File: config.mk
export PLATFORM = ihp-sg13g2
export DESIGN_NAME = ex_mem_stage_buf_flat
export DESIGN_NICKNAME = d
export VERILOG_FILES = /design/src/rtl/ex_mem_stage_buf_pkg.sv /design/src/rtl/ex_mem_stage_buf_if.sv /design/src/rtl/ex_mem_stage_buf_entry_reg.sv /design/src/rtl/ex_mem_stage_buf.sv /design/src/flat_wrapper.sv
export SDC_FILE = /design/constraint.sdc
export NUM_CORES = 1
export LEC_CHECK = 0
export BUFFER_PORTS_ARGS = -buffer_cell sg13g2_buf_2
export CAP_MARGIN = 40
export CORE_AREA = 20 20 178 181
export DETAILED_ROUTE_END_ITERATION = 7
export DIE_AREA = 0 0 198 201
export PLACE_DENSITY = 0.85
export SLEW_MARGIN = 20
export SYNTH_ARGS = -nofsm -noshare
export SYNTH_HDL_FRONTEND = slang
export SYNTH_HIERARCHICAL = 1
export SYNTH_SLANG_ARGS = --single-unit
File: constraint.sdc
create_clock -name clock -period 3.4 [get_ports clock]
set_input_delay 0.51 -clock clock [delete_from_list [all_inputs] [get_ports clock]]
set_output_delay 0.51 -clock clock [all_outputs]
set_load 0.005 [all_outputs]
File: src/rtl/ex_mem_stage_buf_pkg.sv
// EX->MEM boundary shared definitions.
// Control-field bit positions and skid FSM state encoding.
package ex_mem_pkg;

   localparam int CTRL_W         = 4;
   localparam int CTRL_REG_WRITE = 0;
   localparam int CTRL_MEM_WRITE = 1;
   localparam int CTRL_MEM_READ  = 2;

   // State is {main_valid, skid_valid}.
   typedef enum logic [1:0] {
      ST_EMPTY = 2'b00,
      ST_ONE   = 2'b10,
      ST_TWO   = 2'b11
   } state_t;

endpackage

File: src/rtl/ex_mem_stage_buf_if.sv
// EX->MEM boundary bus: EX-side input handshake,
// MEM-side output handshake and forwarding tap.
interface ex_mem_stage_buf_if #(
   parameter int DATA_W = 32,
   parameter int RD_W   = 5,
   parameter int CTRL_W = ex_mem_pkg::CTRL_W
);
   logic              ex_valid;
   logic              ex_ready;
   logic [DATA_W-1:0] ex_result;
   logic [DATA_W-1:0] ex_store_data;
   logic [RD_W-1:0]   ex_rd;
   logic [CTRL_W-1:0] ex_ctrl;
   logic              mem_valid;
   logic              mem_ready;
   logic [DATA_W-1:0] mem_addr;
   logic [DATA_W-1:0] mem_wdata;
   logic [RD_W-1:0]   mem_rd;
   logic [CTRL_W-1:0] mem_ctrl;
   logic              fwd_valid;
   logic [RD_W-1:0]   fwd_rd;
   logic [DATA_W-1:0] fwd_data;

   // Environment side: EX producer and MEM consumer.
   modport master (
      output ex_valid, ex_result, ex_store_data,
      output ex_rd, ex_ctrl, mem_ready,
      input  ex_ready, mem_valid, mem_addr,
      input  mem_wdata, mem_rd, mem_ctrl,
      input  fwd_valid, fwd_rd, fwd_data
   );

   // Buffer side.
   modport slave (
      input  ex_valid, ex_result, ex_store_data,
      input  ex_rd, ex_ctrl, mem_ready,
      output ex_ready, mem_valid, mem_addr,
      output mem_wdata, mem_rd, mem_ctrl,
      output fwd_valid, fwd_rd, fwd_data
   );
endinterface

File: src/rtl/ex_mem_stage_buf_entry_reg.sv
// One EX->MEM bundle register {result, store, rd, ctrl}.
// Loads when enabled, clears on synchronous reset.
module ex_mem_entry_reg #(
   parameter int DATA_W = 32,
   parameter int RD_W   = 5,
   parameter int CTRL_W = 4
) (
   input  logic              clock,
   input  logic              reset,
   input  logic              i_load,
   input  logic [DATA_W-1:0] i_result,
   input  logic [DATA_W-1:0] i_store,
   input  logic [RD_W-1:0]   i_rd,
   input  logic [CTRL_W-1:0] i_ctrl,
   output logic [DATA_W-1:0] o_result,
   output logic [DATA_W-1:0] o_store,
   output logic [RD_W-1:0]   o_rd,
   output logic [CTRL_W-1:0] o_ctrl
);

   logic [DATA_W-1:0] r_result;
   logic [DATA_W-1:0] r_store;
   logic [RD_W-1:0]   r_rd;
   logic [CTRL_W-1:0] r_ctrl;

   // Capture the bundle on load; zero on reset.
   always_ff @(posedge clock) begin
      if (!reset) begin
         r_result <= '0;
         r_store  <= '0;
         r_rd     <= '0;
         r_ctrl   <= '0;
      end else if (i_load) begin
         r_result <= i_result;
         r_store  <= i_store;
         r_rd     <= i_rd;
         r_ctrl   <= i_ctrl;
      end
   end

   assign o_result = r_result;
   assign o_store  = r_store;
   assign o_rd     = r_rd;
   assign o_ctrl   = r_ctrl;

endmodule

File: src/rtl/ex_mem_stage_buf.sv
// EX->MEM pipeline boundary: 2-entry skid buffer with
// registered ready, synchronous flush and forwarding tap.
module ex_mem_stage_buf #(
   parameter int DATA_W = 32,
   parameter int RD_W   = 5,
   parameter int CTRL_W = ex_mem_pkg::CTRL_W
) (
   input  logic           clock,
   input  logic           reset,
   input  logic           flush,
   ex_mem_stage_buf_if.slave bus
);
   import ex_mem_pkg::state_t;
   import ex_mem_pkg::ST_EMPTY;
   import ex_mem_pkg::ST_ONE;
   import ex_mem_pkg::ST_TWO;
   import ex_mem_pkg::CTRL_REG_WRITE;

   state_t r_state;
   logic   r_mem_valid;
   logic   r_ex_ready;

   state_t w_nxt;
   logic   w_accept;
   logic   w_drain;
   logic   w_ld_main;
   logic   w_ld_skid;

   logic [DATA_W-1:0] w_sk_result;
   logic [DATA_W-1:0] w_sk_store;
   logic [RD_W-1:0]   w_sk_rd;
   logic [CTRL_W-1:0] w_sk_ctrl;

   logic [DATA_W-1:0] w_src_result;
   logic [DATA_W-1:0] w_src_store;
   logic [RD_W-1:0]   w_src_rd;
   logic [CTRL_W-1:0] w_src_ctrl;

   logic [DATA_W-1:0] w_mn_result;
   logic [DATA_W-1:0] w_mn_store;
   logic [RD_W-1:0]   w_mn_rd;
   logic [CTRL_W-1:0] w_mn_ctrl;

   assign w_accept = bus.ex_valid & r_ex_ready;
   assign w_drain  = r_mem_valid & bus.mem_ready;

   // Main refills from skid when draining out of TWO.
   assign w_src_result = (r_state == ST_TWO) ? w_sk_result : bus.ex_result;
   assign w_src_store  = (r_state == ST_TWO) ? w_sk_store  : bus.ex_store_data;
   assign w_src_rd     = (r_state == ST_TWO) ? w_sk_rd     : bus.ex_rd;
   assign w_src_ctrl   = (r_state == ST_TWO) ? w_sk_ctrl   : bus.ex_ctrl;

   // Next-state and entry load enables from accept/drain.
   always_comb begin
      w_nxt     = r_state;
      w_ld_main = 1'b0;
      w_ld_skid = 1'b0;
      unique case (r_state)
         ST_EMPTY: begin
            w_ld_main = w_accept;
            if (w_accept) w_nxt = ST_ONE;
         end
         ST_ONE: begin
            w_ld_main = w_accept & w_drain;
            w_ld_skid = w_accept & ~w_drain;
            if (w_accept & ~w_drain)      w_nxt = ST_TWO;
            else if (~w_accept & w_drain) w_nxt = ST_EMPTY;
         end
         ST_TWO: begin
            w_ld_main = w_drain;
            if (w_drain) w_nxt = ST_ONE;
         end
         default: w_nxt = ST_EMPTY;
      endcase
      if (flush) begin
         w_nxt     = ST_EMPTY;
         w_ld_main = 1'b0;
         w_ld_skid = 1'b0;
      end
   end

   // Control FSM with registered valid/ready outputs.
   always_ff @(posedge clock) begin
      if (!reset) begin
         r_state     <= ST_EMPTY;
         r_mem_valid <= 1'b0;
         r_ex_ready  <= 1'b1;
      end else begin
         r_state     <= w_nxt;
         r_mem_valid <= w_nxt[1];
         r_ex_ready  <= ~w_nxt[0];
      end
   end

   ex_mem_entry_reg #(
      .DATA_W (DATA_W),
      .RD_W   (RD_W),
      .CTRL_W (CTRL_W)
   ) u_skid (
      .clock    (clock),
      .reset    (reset),
      .i_load   (w_ld_skid),
      .i_result (bus.ex_result),
      .i_store  (bus.ex_store_data),
      .i_rd     (bus.ex_rd),
      .i_ctrl   (bus.ex_ctrl),
      .o_result (w_sk_result),
      .o_store  (w_sk_store),
      .o_rd     (w_sk_rd),
      .o_ctrl   (w_sk_ctrl)
   );

   ex_mem_entry_reg #(
      .DATA_W (DATA_W),
      .RD_W   (RD_W),
      .CTRL_W (CTRL_W)
   ) u_main (
      .clock    (clock),
      .reset    (reset),
      .i_load   (w_ld_main),
      .i_result (w_src_result),
      .i_store  (w_src_store),
      .i_rd     (w_src_rd),
      .i_ctrl   (w_src_ctrl),
      .o_result (w_mn_result),
      .o_store  (w_mn_store),
      .o_rd     (w_mn_rd),
      .o_ctrl   (w_mn_ctrl)
   );

   assign bus.ex_ready  = r_ex_ready;
   assign bus.mem_valid = r_mem_valid;
   assign bus.mem_addr  = w_mn_result;
   assign bus.mem_wdata = w_mn_store;
   assign bus.mem_rd    = w_mn_rd;
   assign bus.mem_ctrl  = w_mn_ctrl;
   assign bus.fwd_rd    = w_mn_rd;
   assign bus.fwd_data  = w_mn_result;
   assign bus.fwd_valid = r_mem_valid
                        & w_mn_ctrl[CTRL_REG_WRITE]
                        & (w_mn_rd != '0);

endmodule

File: src/flat_wrapper.sv
// flat-port wrapper written by rule: the top's interface ports become plain ports
module ex_mem_stage_buf_flat import ex_mem_pkg::state_t; import ex_mem_pkg::ST_EMPTY; import ex_mem_pkg::ST_ONE; import ex_mem_pkg::ST_TWO; import ex_mem_pkg::CTRL_REG_WRITE;
#(
   parameter int DATA_W = 32,
   parameter int RD_W   = 5,
   parameter int CTRL_W = ex_mem_pkg::CTRL_W
)
  (clock, reset, flush, bus_ex_valid, bus_ex_result, bus_ex_store_data, bus_ex_rd, bus_ex_ctrl, bus_mem_ready, bus_ex_ready, bus_mem_valid, bus_mem_addr, bus_mem_wdata, bus_mem_rd, bus_mem_ctrl, bus_fwd_valid, bus_fwd_rd, bus_fwd_data);
  ex_mem_stage_buf_if #(.DATA_W(DATA_W), .RD_W(RD_W), .CTRL_W(CTRL_W)) bus_i ();
  input  logic clock;
  input  logic reset;
  input  logic flush;
  input wire logic [$bits(bus_i.ex_valid)-1:0] bus_ex_valid;
  input wire logic [$bits(bus_i.ex_result)-1:0] bus_ex_result;
  input wire logic [$bits(bus_i.ex_store_data)-1:0] bus_ex_store_data;
  input wire logic [$bits(bus_i.ex_rd)-1:0] bus_ex_rd;
  input wire logic [$bits(bus_i.ex_ctrl)-1:0] bus_ex_ctrl;
  input wire logic [$bits(bus_i.mem_ready)-1:0] bus_mem_ready;
  output wire logic [$bits(bus_i.ex_ready)-1:0] bus_ex_ready;
  output wire logic [$bits(bus_i.mem_valid)-1:0] bus_mem_valid;
  output wire logic [$bits(bus_i.mem_addr)-1:0] bus_mem_addr;
  output wire logic [$bits(bus_i.mem_wdata)-1:0] bus_mem_wdata;
  output wire logic [$bits(bus_i.mem_rd)-1:0] bus_mem_rd;
  output wire logic [$bits(bus_i.mem_ctrl)-1:0] bus_mem_ctrl;
  output wire logic [$bits(bus_i.fwd_valid)-1:0] bus_fwd_valid;
  output wire logic [$bits(bus_i.fwd_rd)-1:0] bus_fwd_rd;
  output wire logic [$bits(bus_i.fwd_data)-1:0] bus_fwd_data;
  assign bus_i.ex_valid = bus_ex_valid;
  assign bus_i.ex_result = bus_ex_result;
  assign bus_i.ex_store_data = bus_ex_store_data;
  assign bus_i.ex_rd = bus_ex_rd;
  assign bus_i.ex_ctrl = bus_ex_ctrl;
  assign bus_i.mem_ready = bus_mem_ready;
  assign bus_ex_ready = bus_i.ex_ready;
  assign bus_mem_valid = bus_i.mem_valid;
  assign bus_mem_addr = bus_i.mem_addr;
  assign bus_mem_wdata = bus_i.mem_wdata;
  assign bus_mem_rd = bus_i.mem_rd;
  assign bus_mem_ctrl = bus_i.mem_ctrl;
  assign bus_fwd_valid = bus_i.fwd_valid;
  assign bus_fwd_rd = bus_i.fwd_rd;
  assign bus_fwd_data = bus_i.fwd_data;
  ex_mem_stage_buf #(.DATA_W(DATA_W), .RD_W(RD_W), .CTRL_W(CTRL_W)) u_core (.clock(clock), .reset(reset), .flush(flush), .bus(bus_i));
endmodule
==> results.tsv, run 1 <==
stage	metric	value	unit
timing	rsz0062_at_grt	false	
timing	min_period	1.820	ns
global_routing	grt_usage	8.375	%
timing	fin_ws	1.580	ns
synth	avgSynthCellArea	23.28	um2
finish	diodes	0	
die	die_h	201	um
timing	tns	0	ns
placed_design	dp_slack	1.230	ns
finish	multi_input_area	5449	um2
worst_setup_path	ff2ff_path_depth	7	
global_routing	grt-ovfl-total	0	
timing	hold_viol	0	
route	wl_per_cell	25.15	um
die	fp.dieW	198	um
placed_design	dp_cells	926	
die	dieArea	39800	um2
cts	htreeDepth	5	
cts	cts_resized	0	
cts	numClockSinks	149	
die	nWellTaps	0	
finish	fin_area	17550	um2
timing	finalClockSkew	0.006204	ns
worst_setup_path	cp.arrival	2.07	ns
die	core_region_area	24400	um2
cts	clock_latency	0.37	ns
global_routing	antenna_found_initial	0	
worst_setup_path	crit_fanout	8	
synth	synth_cells	610	
timing	slew_viol_final	0	
placed_design	gp_congestion	0.5676	
route	first_pass_iters	4	
synth	syn_area	14200	um2
worst_setup_path	crit_type	flop to flop	
cts	cts-root-buf	buf_8	
synth	ys_seq_area_share	51.41	%
timing	slew_headroom	86.57	%
finish	regArea	7299	um2
worst_setup_path	r2r_start	u_core/r_state[0]	
placed_design	post_dp_cell_area	15980	um2
cts	cts_buffer_depth	3	
finish	area.growth.synth_to_final	23.56	%
timing	fin_crit_sh	53.53	%
route	drt-initial-drc-count	170	
finish	drive_gt1_share	25.15	%
worst_hold_path	holdCritPathClass	input port to flop	
worst_setup_path	cp_data_required_time	3.65	ns
finish	fill_cells	1038	
route	ant_nets	0	
global_routing	grt_pass1_vias	5486	
outcome	violations	max-fanout violations	
route	vias	4945	
route	drc	0	
timing	whs	0.3456	ns
global_routing	grt_max_degree	17	
outcome	status	complete, but fails checks	
timing	fmax	549.5	MHz
power	power.density	268.4	nW/um2
die	io-pin-count	191	
power	leakage	0.5684	uW
worst_hold_path	hold_start	reset	
synth	yosysWarningCount	6	
cts	clk_pin_slew	0.03	ns
timing	fanout_violations	1	
finish	final_cells	986	
cts	cts_made_buffers	49	
timing	setup_violations	0	
worst_setup_path	r2r_slack	1.58	ns
power	max-vdd-ir-drop	0.002475	V
cts	cts_tree	built	
synth	ys_types	20	
finish	fin_nets	1055	
route	totalWireLength	24.80	mm
worst_setup_path	worstSetupEndpointType	flop	
worst_setup_path	r2r-end	u_core/u_main/o_result[10]	
placed_design	io_buffers	190	
cts	hold_buffers	0	
global_routing	grt_pass1_wl	37.89	mm
worst_hold_path	min_path_cells	2	
worst_hold_path	min_to	u_core/u_main/o_store[0]	
synth	ys_seq_elements	149	
job	cap_violations	0	
die	rows	41	
die	initial_utilization	58.19	%
cts	cts_setup_buffers	0	
worst_setup_path	start_kind	flop	
route	vias_per_cell	5.015	
timing	worstMarginPinSlew	0.3368	ns
placed_design	hpwlAfterDp	19.46	mm
==> how the worst max path moves through the flow <==
| stage | startpoint | end | cells after the start |
|---|---|---|---|
| 2_1_floorplan | bus_ex_valid | u_core/u_main/o_rd[0] | 6 |
| 3_3_place_gp | bus_ex_valid | u_core/u_skid/o_result[11] | 8 |
| 3_5_place_dp | bus_ex_valid | u_core/u_main/o_result[10] | 8 |
| 4_1_cts | u_core/r_state[1] | u_core/u_main/o_result[10] | 7 |
| 5_1_grt | u_core/r_state[1] | u_core/u_main/o_result[10] | 7 |
| 6_report | u_core/r_state[0] | u_core/u_main/o_result[10] | 7 |
==> report_power, final <==
| part | switching [uW] | internal [uW] |
|---|---|---|
| logic | 110 | 145 |
| clock network | 597 | 1400 |
| registers | 20.3 | 2430 |
==> metal layers <==
metal   up-vias  track usage [%]  wire length [um]
Metal1     2747                -                 -
Metal2     2178            21.19             13850
Metal3       20            13.27             10870
Metal4        0                0                77
Metal5        -                0                 0
==> Yosys cell counts <==
master / number / share of area [%]
nand2b_1: 1 / 0.064
a21oi_1: 3 / 0.19
and2_1: 146 / 9.3
inv_1: 2 / 0.077
nand2_1: 2 / 0.10
mux2_2: 6 / 0.84
nor3_1: 2 / 0.13
buf_2: 3 / 0.19
buf_16: 22 / 7.0
nand3b_1: 1 / 0.089
or3_1: 1 / 0.089
nand2_2: 1 / 0.077
buf_1: 51 / 2.6
nor4_1: 1 / 0.077
buf_8: 1 / 0.17
a221oi_1: 1 / 0.10
mux2_1: 213 / 27
dfrbpq_1: 149 / 51
tiehi: 3 / 0.15
o21ai_1: 1 / 0.064
==> kinds of logic after synthesis <==
logic type / share of synthesized area [%]
DFF: 51.41
other: 0.1533
muxes: 28.06
AOI/OAI and AO/OA: 0.3578
buffers and inverters: 10.07
and+or+nand+nor: 9.954
==> layout make-up <==
class / count / area share [%]
Clock buffer: 49 / 8.573
Clock inverter: 11 / 0.3413
Inverter: 2 / 0.06205
Multi-Input combinational cell: 379 / 31.05
Sequential cell: 149 / 41.60
Tie cell: 149 / 6.163
Timing Repair Buffer: 247 / 12.20
==> registers in the layout, indices dropped and copies added (netlist names), 4 cells and up <==
| register | flops |
|---|---|
| u_core/u_skid/o_ctrl | 4 |
| u_core/u_skid/o_result | 32 |
| u_core/u_skid/o_rd | 5 |
| u_core/u_main/o_rd | 5 |
| u_core/u_main/o_ctrl | 4 |
| u_core/u_main/o_result | 32 |
| u_core/u_skid/o_store | 32 |
| u_core/u_main/o_store | 32 |
==> metrics by stage <==
step,power (uW),util [%]
CTS,4731,71.91
floorplan,2645,-
global placement,2721,65.50
finish,4710,71.91
detailed placement,2726,65.50
global route,4851,71.91
==> cell usage in the layout (no fill, tap or decap), drive strengths merged <==
master / instances
buf: 296
inv: 13
mux2: 219
a221oi: 1
dfrbpq: 149
nand2: 3
or3: 1
tiehi: 149
nor3: 2
a21oi: 3
nor4: 1
nand3b: 1
nand2b: 1
and2: 146
o21ai: 1
==> worst max-delay path, cell delays in order, from the launching register on <==
cell and delay, ns:
dfrbpq_1 0.20, nand3b_1 0.18, a221oi_1 0.35, buf_2 0.21, buf_1 0.21, buf_1 0.26
mux2_1 0.22, and2_1 0.08
Note: power is estimated with default switching activity, not from simulation.
==> inputs of run 2 (changes only) <==
--- a/config.mk
+++ b/config.mk
@@ -7,10 +7,10 @@
 export LEC_CHECK = 0
 export BUFFER_PORTS_ARGS = -buffer_cell sg13g2_buf_2
 export CAP_MARGIN = 40
-export CORE_AREA = 20 20 178 181
+export CORE_AREA = 20 20 190 193
 export DETAILED_ROUTE_END_ITERATION = 7
-export DIE_AREA = 0 0 198 201
-export PLACE_DENSITY = 0.85
+export DIE_AREA = 0 0 210 213
+export PLACE_DENSITY = 0.78
 export SLEW_MARGIN = 20
 export SYNTH_ARGS = -nofsm -noshare
 export SYNTH_HDL_FRONTEND = slang
==> constraint.sdc (replaced) <==
create_clock -name clock -period 1.6 [get_ports clock]
set_input_delay 0.24 -clock clock [delete_from_list [all_inputs] [get_ports clock]]
set_output_delay 0.24 -clock clock [all_outputs]
set_load 0.005 [all_outputs]
==> results.tsv, run 2 (synthesis gave the netlist of run 1 again) <==
stage	metric	value	unit
timing	hold_viol	0	
route	drt-initial-drc-count	155	
finish	fin_nets	1067	
finish	diodes	0	
die	fp.dieW	210	um
timing	fin_crit_sh	87.99	%
global_routing	grt_pass1_vias	5493	
cts	htreeDepth	5	
cts	cts_buffer_depth	3	
outcome	status	complete, but fails checks	
placed_design	hpwlAfterDp	19.71	mm
cts	clk_pin_slew	0.03	ns
timing	finalClockSkew	0.005264	ns
cts	cts_made_buffers	49	
die	die_h	213	um
timing	slew_headroom	90.07	%
worst_setup_path	cp_data_required_time	1.85	ns
timing	slew_viol_final	0	
route	dr_wl_metal4	68	um
worst_setup_path	crit_type	flop to flop	
timing	whs	0.1009	ns
global_routing	grt_usage	7.524	%
outcome	violations	max-fanout violations	
timing	setup_violations	0	
die	dieArea	44730	um2
die	io-pin-count	191	
finish	regArea	7299	um2
global_routing	antenna_found_initial	0	
timing	min_period	1.408	ns
power	leakage	0.8292	uW
timing	tns	0	ns
power	total_power	10030	uW
placed_design	gp_congestion	0.6083	
route	dr_wl_metal3	11.39	mm
finish	final_common_cell	mux2_1	
route	totalWireLength	24.93	mm
global_routing	grt_max_degree	17	
job	cap_violations	0	
finish	drive_gt1_share	26.85	%
finish	final_cells	998	
power	power.density	566.1	nW/um2
global_routing	grt_pass1_wl	38.15	mm
worst_setup_path	worstSetupEndpointType	flop	
finish	fill_cells	1415	
timing	worstMarginPinSlew	0.2491	ns
placed_design	io_buffers	190	
timing	fmax	710.3	MHz
die	core_region_area	28820	um2
finish	area.growth.synth_to_final	24.82	%
worst_setup_path	crit_fanout	8	
cts	cts-root-buf	buf_8	
route	drc	0	
placed_design	dp_cells	936	
route	wl_per_cell	24.98	um
die	rows	45	
power	max-vdd-ir-drop	0.005967	V
cts	cts_tree	built	
route	vias	4961	
route	ant_nets	0	
global_routing	grt-ovfl-total	0	
timing	fanout_violations	1	
route	first_pass_iters	4	
worst_setup_path	cp.arrival	1.66	ns
route	metal2_length	13.47	mm
die	initial_utilization	49.27	%
cts	clock_latency	0.37	ns
route	vias_per_cell	4.971	
die	nWellTaps	0	
worst_setup_path	start_kind	flop	
finish	final_cell_mix	mux2_1 (213), buf_2 (207), dfrbpq_1 (149), tiehi (149), and2_1 (146)	
worst_hold_path	holdCritPathClass	input port to flop	
worst_setup_path	r2r_slack	0.19	ns
timing	rsz0062_at_grt	false	
finish	multi_input_area	5449	um2
cts	numClockSinks	149	
[run 2: cell types whose count changed in the layout (fill, tap and decap cells not counted), sizes merged]
cell	before	now
buf	296	308
[run 2: metal layers]
metal	track usage (%)	part of all wire, %	vias to the layer above
Metal1	-	-	2778
Metal2	18.37	54	2163
Metal3	12.40	46	20
Metal4	0	0.27	0
Metal5	0	0	-
[run 2: repair_timing]
item                                    4_1_cts  5_1_grt
endpoints found under the setup margin        0       11
resized for setup                             0        1
setup buffers                                 0        2
endpoints found under the hold margin         0        0
hold buffers                                  0        0
[run 2: area by class of cell]
type	instances	area share, %
sequential	149	41.19
inverter	2	0.06142
tie	149	6.102
clock inverter	11	0.3378
multi-input combinational	379	30.74
clock buffer	49	8.487
timing repair buffer	259	13.08
[run 2: power breakdown]
part	internal, uW	switching, uW
logic	317	234
clock network	2980	1290
registers	5170	43.5
total	8470	1560
[run 2: through the flow]
step / utilization, % / worst slack [ns] / cell area [um2]
after global routing: 61.49 / 0.07077 / 17720
after global placement: 55.95 / 0.1265 / 16120
after detailed placement: 55.95 / 0.09111 / 16120
after CTS: 61.37 / 0.08073 / 17690
final: 61.49 / 0.1922 / 17720
after floorplan: - / 0.2608 / 15260
[run 2: final timing paths]
| kind | from | endpoint | cells past startpoint |
|---|---|---|---|
| hold / removal | reset | u_core/u_skid/o_result[23] | 2 |
| setup reg to reg | u_core/r_state[1] | u_core/u_main/o_result[19] | 7 |
| hold reg to reg | u_core/bus.ex_ready | u_core/r_state[1] | 2 |
| setup / recovery | u_core/r_state[1] | u_core/u_main/o_result[19] | 7 |
[run 2: critical path, cell delays in order (launching register included)]
cell and delay (ns):
dfrbpq_1 0.23, nand2_2 0.08, buf_2 0.10, buf_1 0.20, buf_1 0.28, mux2_1 0.22
mux2_1 0.11, and2_1 0.08
==> inputs of run 3 (changes only) <==
--- a/config.mk
+++ b/config.mk
@@ -7,9 +7,9 @@
 export LEC_CHECK = 0
 export BUFFER_PORTS_ARGS = -buffer_cell sg13g2_buf_2
 export CAP_MARGIN = 40
-export CORE_AREA = 20 20 190 193
+export CORE_AREA = 24 24 194 197
 export DETAILED_ROUTE_END_ITERATION = 7
-export DIE_AREA = 0 0 210 213
+export DIE_AREA = 0 0 218 221
 export PLACE_DENSITY = 0.78
 export SLEW_MARGIN = 20
 export SYNTH_ARGS = -nofsm -noshare
==> results.tsv, run 3 (synthesis gave the netlist of run 1 again) <==
stage	metric	value	unit
outcome	status	complete, but fails checks	
outcome	violations	max-fanout violations	
timing	fanout_violations	1	
finish	drive_gt1_share	26.83	%
finish	fin_nets	1068	
worst_setup_path	cp_data_required_time	1.85	ns
worst_setup_path	crit_chain	nand2_2 -> a221oi_1 -> buf_8 -> buf_1 -> mux2_1 -> and2_1	
route	vias	5006	
timing	min_period	1.443	ns
global_routing	grt_pass1_vias	5606	
route	totalWireLength	26.38	mm
worst_setup_path	cp_slowest_cell	a221oi_1	
global_routing	grt_max_degree	17	
die	rows	45	
placed_design	dp_slack	0.1237	ns
route	ant_nets	0	
global_routing	antenna_found_initial	0	
die	nWellTaps	0	
cts	cts-root-buf	buf_8	
timing	slew_viol_final	0	
placed_design	io_buffers	190	
die	core_region_area	28900	um2
cts	cts_made_buffers	49	
route	drc	0	
cts	clock_latency	0.37	ns
worst_setup_path	worstSetupEndpointType	flop	
finish	final_cell_mix	mux2_1 (213), buf_2 (201), dfrbpq_1 (149), tiehi (149), and2_1 (146)	
cts	cts_tree	built	
timing	hold_viol	0	
timing	fin_ws	0.1573	ns
cts	hold_buffers	0	
die	initial_utilization	49.13	%
die	fp.dieW	218	um
worst_setup_path	critPathMaxStageDelay	0.31	ns
timing	slew_headroom	87.55	%
worst_setup_path	crit_fanout	7	
power	power.density	566.1	nW/um2
finish	finish.utilization	61.55	%
die	die_h	221	um
timing	fmax	693.1	MHz
global_routing	grt_pass1_wl	39.70	mm
die	io-pin-count	191	
finish	fill_cells	1429	
global_routing	grt-ovfl-total	0	
worst_hold_path	holdCritPathClass	input port to flop	
route	wl_per_cell	26.40	um
worst_setup_path	crit_type	flop to flop	
global_routing	grt_usage	7.344	%
finish	final_common_cell	mux2_1	
placed_design	gp_congestion	0.5872	
cts	clk_pin_slew	0.03	ns
finish	multi_input_area	5449	um2
worst_setup_path	cp_top_family	buffers and inverters	
timing	worstMarginPinSlew	0.3122	ns
cts	htreeDepth	5	
finish	regArea	7299	um2
cts	cts_buffer_depth	3	
job	cap_violations	0	
power	max-vdd-ir-drop	0.01035	V
worst_setup_path	start_kind	flop	
route	drt-initial-drc-count	150	
timing	fin_crit_sh	90.17	%
finish	area.growth.synth_to_final	25.29	%
die	dieArea	48180	um2
worst_setup_path	cp.arrival	1.70	ns
placed_design	hpwlAfterDp	20.76	mm
power	leakage	0.8284	uW
timing	tns	0	ns
cts	numClockSinks	149	
timing	rsz0062_at_grt	false	
timing	finalClockSkew	0.007750	ns
cts	cts_setup_buffers	0	
worst_setup_path	critPathBufInv	2	
timing	setup_violations	0	
cts	cts_resized	0	
route	vias_per_cell	5.011	
route	first_pass_iters	4	
finish	diodes	0	
run 3: final timing paths:
| check | start | end | slack (ns) | cells past startpoint |
|---|---|---|---|---|
| min | bus_ex_valid | u_core/r_state[1] | 0.1 | 3 |
| max reg2reg | u_core/r_state[1] | u_core/u_main/o_store[7] | 0.16 | 6 |
| min reg2reg | u_core/bus.ex_ready | u_core/r_state[1] | 0.35 | 2 |
| max | u_core/r_state[1] | u_core/u_main/o_store[7] | 0.16 | 6 |
run 3: worst reg2reg max path, delay by kind of cell, from the launching register on:
kind	cells	stage delay [ns]
compound gates	1	0.31
flops	1	0.25
buf+inv	2	0.33
simple gates	2	0.24
mux	1	0.20
run 3: per-layer routing:
layer / up-vias / GRT usage, % / routed length [um] / share of wire (%)
Metal1: 2776 / - / - / -
Metal2: 2190 / 17.40 / 13760 / 52
Metal3: 40 / 12.31 / 12160 / 46
Metal4: 0 / 0.2588 / 454 / 1.7
Metal5: - / 0 / 0 / 0
run 3: where the power goes:
part,switching (uW),internal [uW]
clock network,1310,2980
logic,239,325
registers,45.1,5170
total,1590,8480
run 3: cell type report:
cell class	count	share of cell area [%]
multi-input cells	379	30.63
inverters	2	0.06119
tie cells	149	6.079
flip-flops and latches	149	41.03
repair buffers	260	13.41
clock buffers	49	8.455
clock inverters	11	0.3366
run 3: through the flow:
step                      area (um2)  power [uW]  cells  hold slack [ns]
after CTS                      17790       10130    999          0.06900
after global routing           17790       10380    999          0.07827
final                          17790       10070    999          0.09998
after floorplan                15260        5620    756           0.3098
after global placement         16230        5809    939           0.3421
after detailed placement       16230        5821    939           0.3432
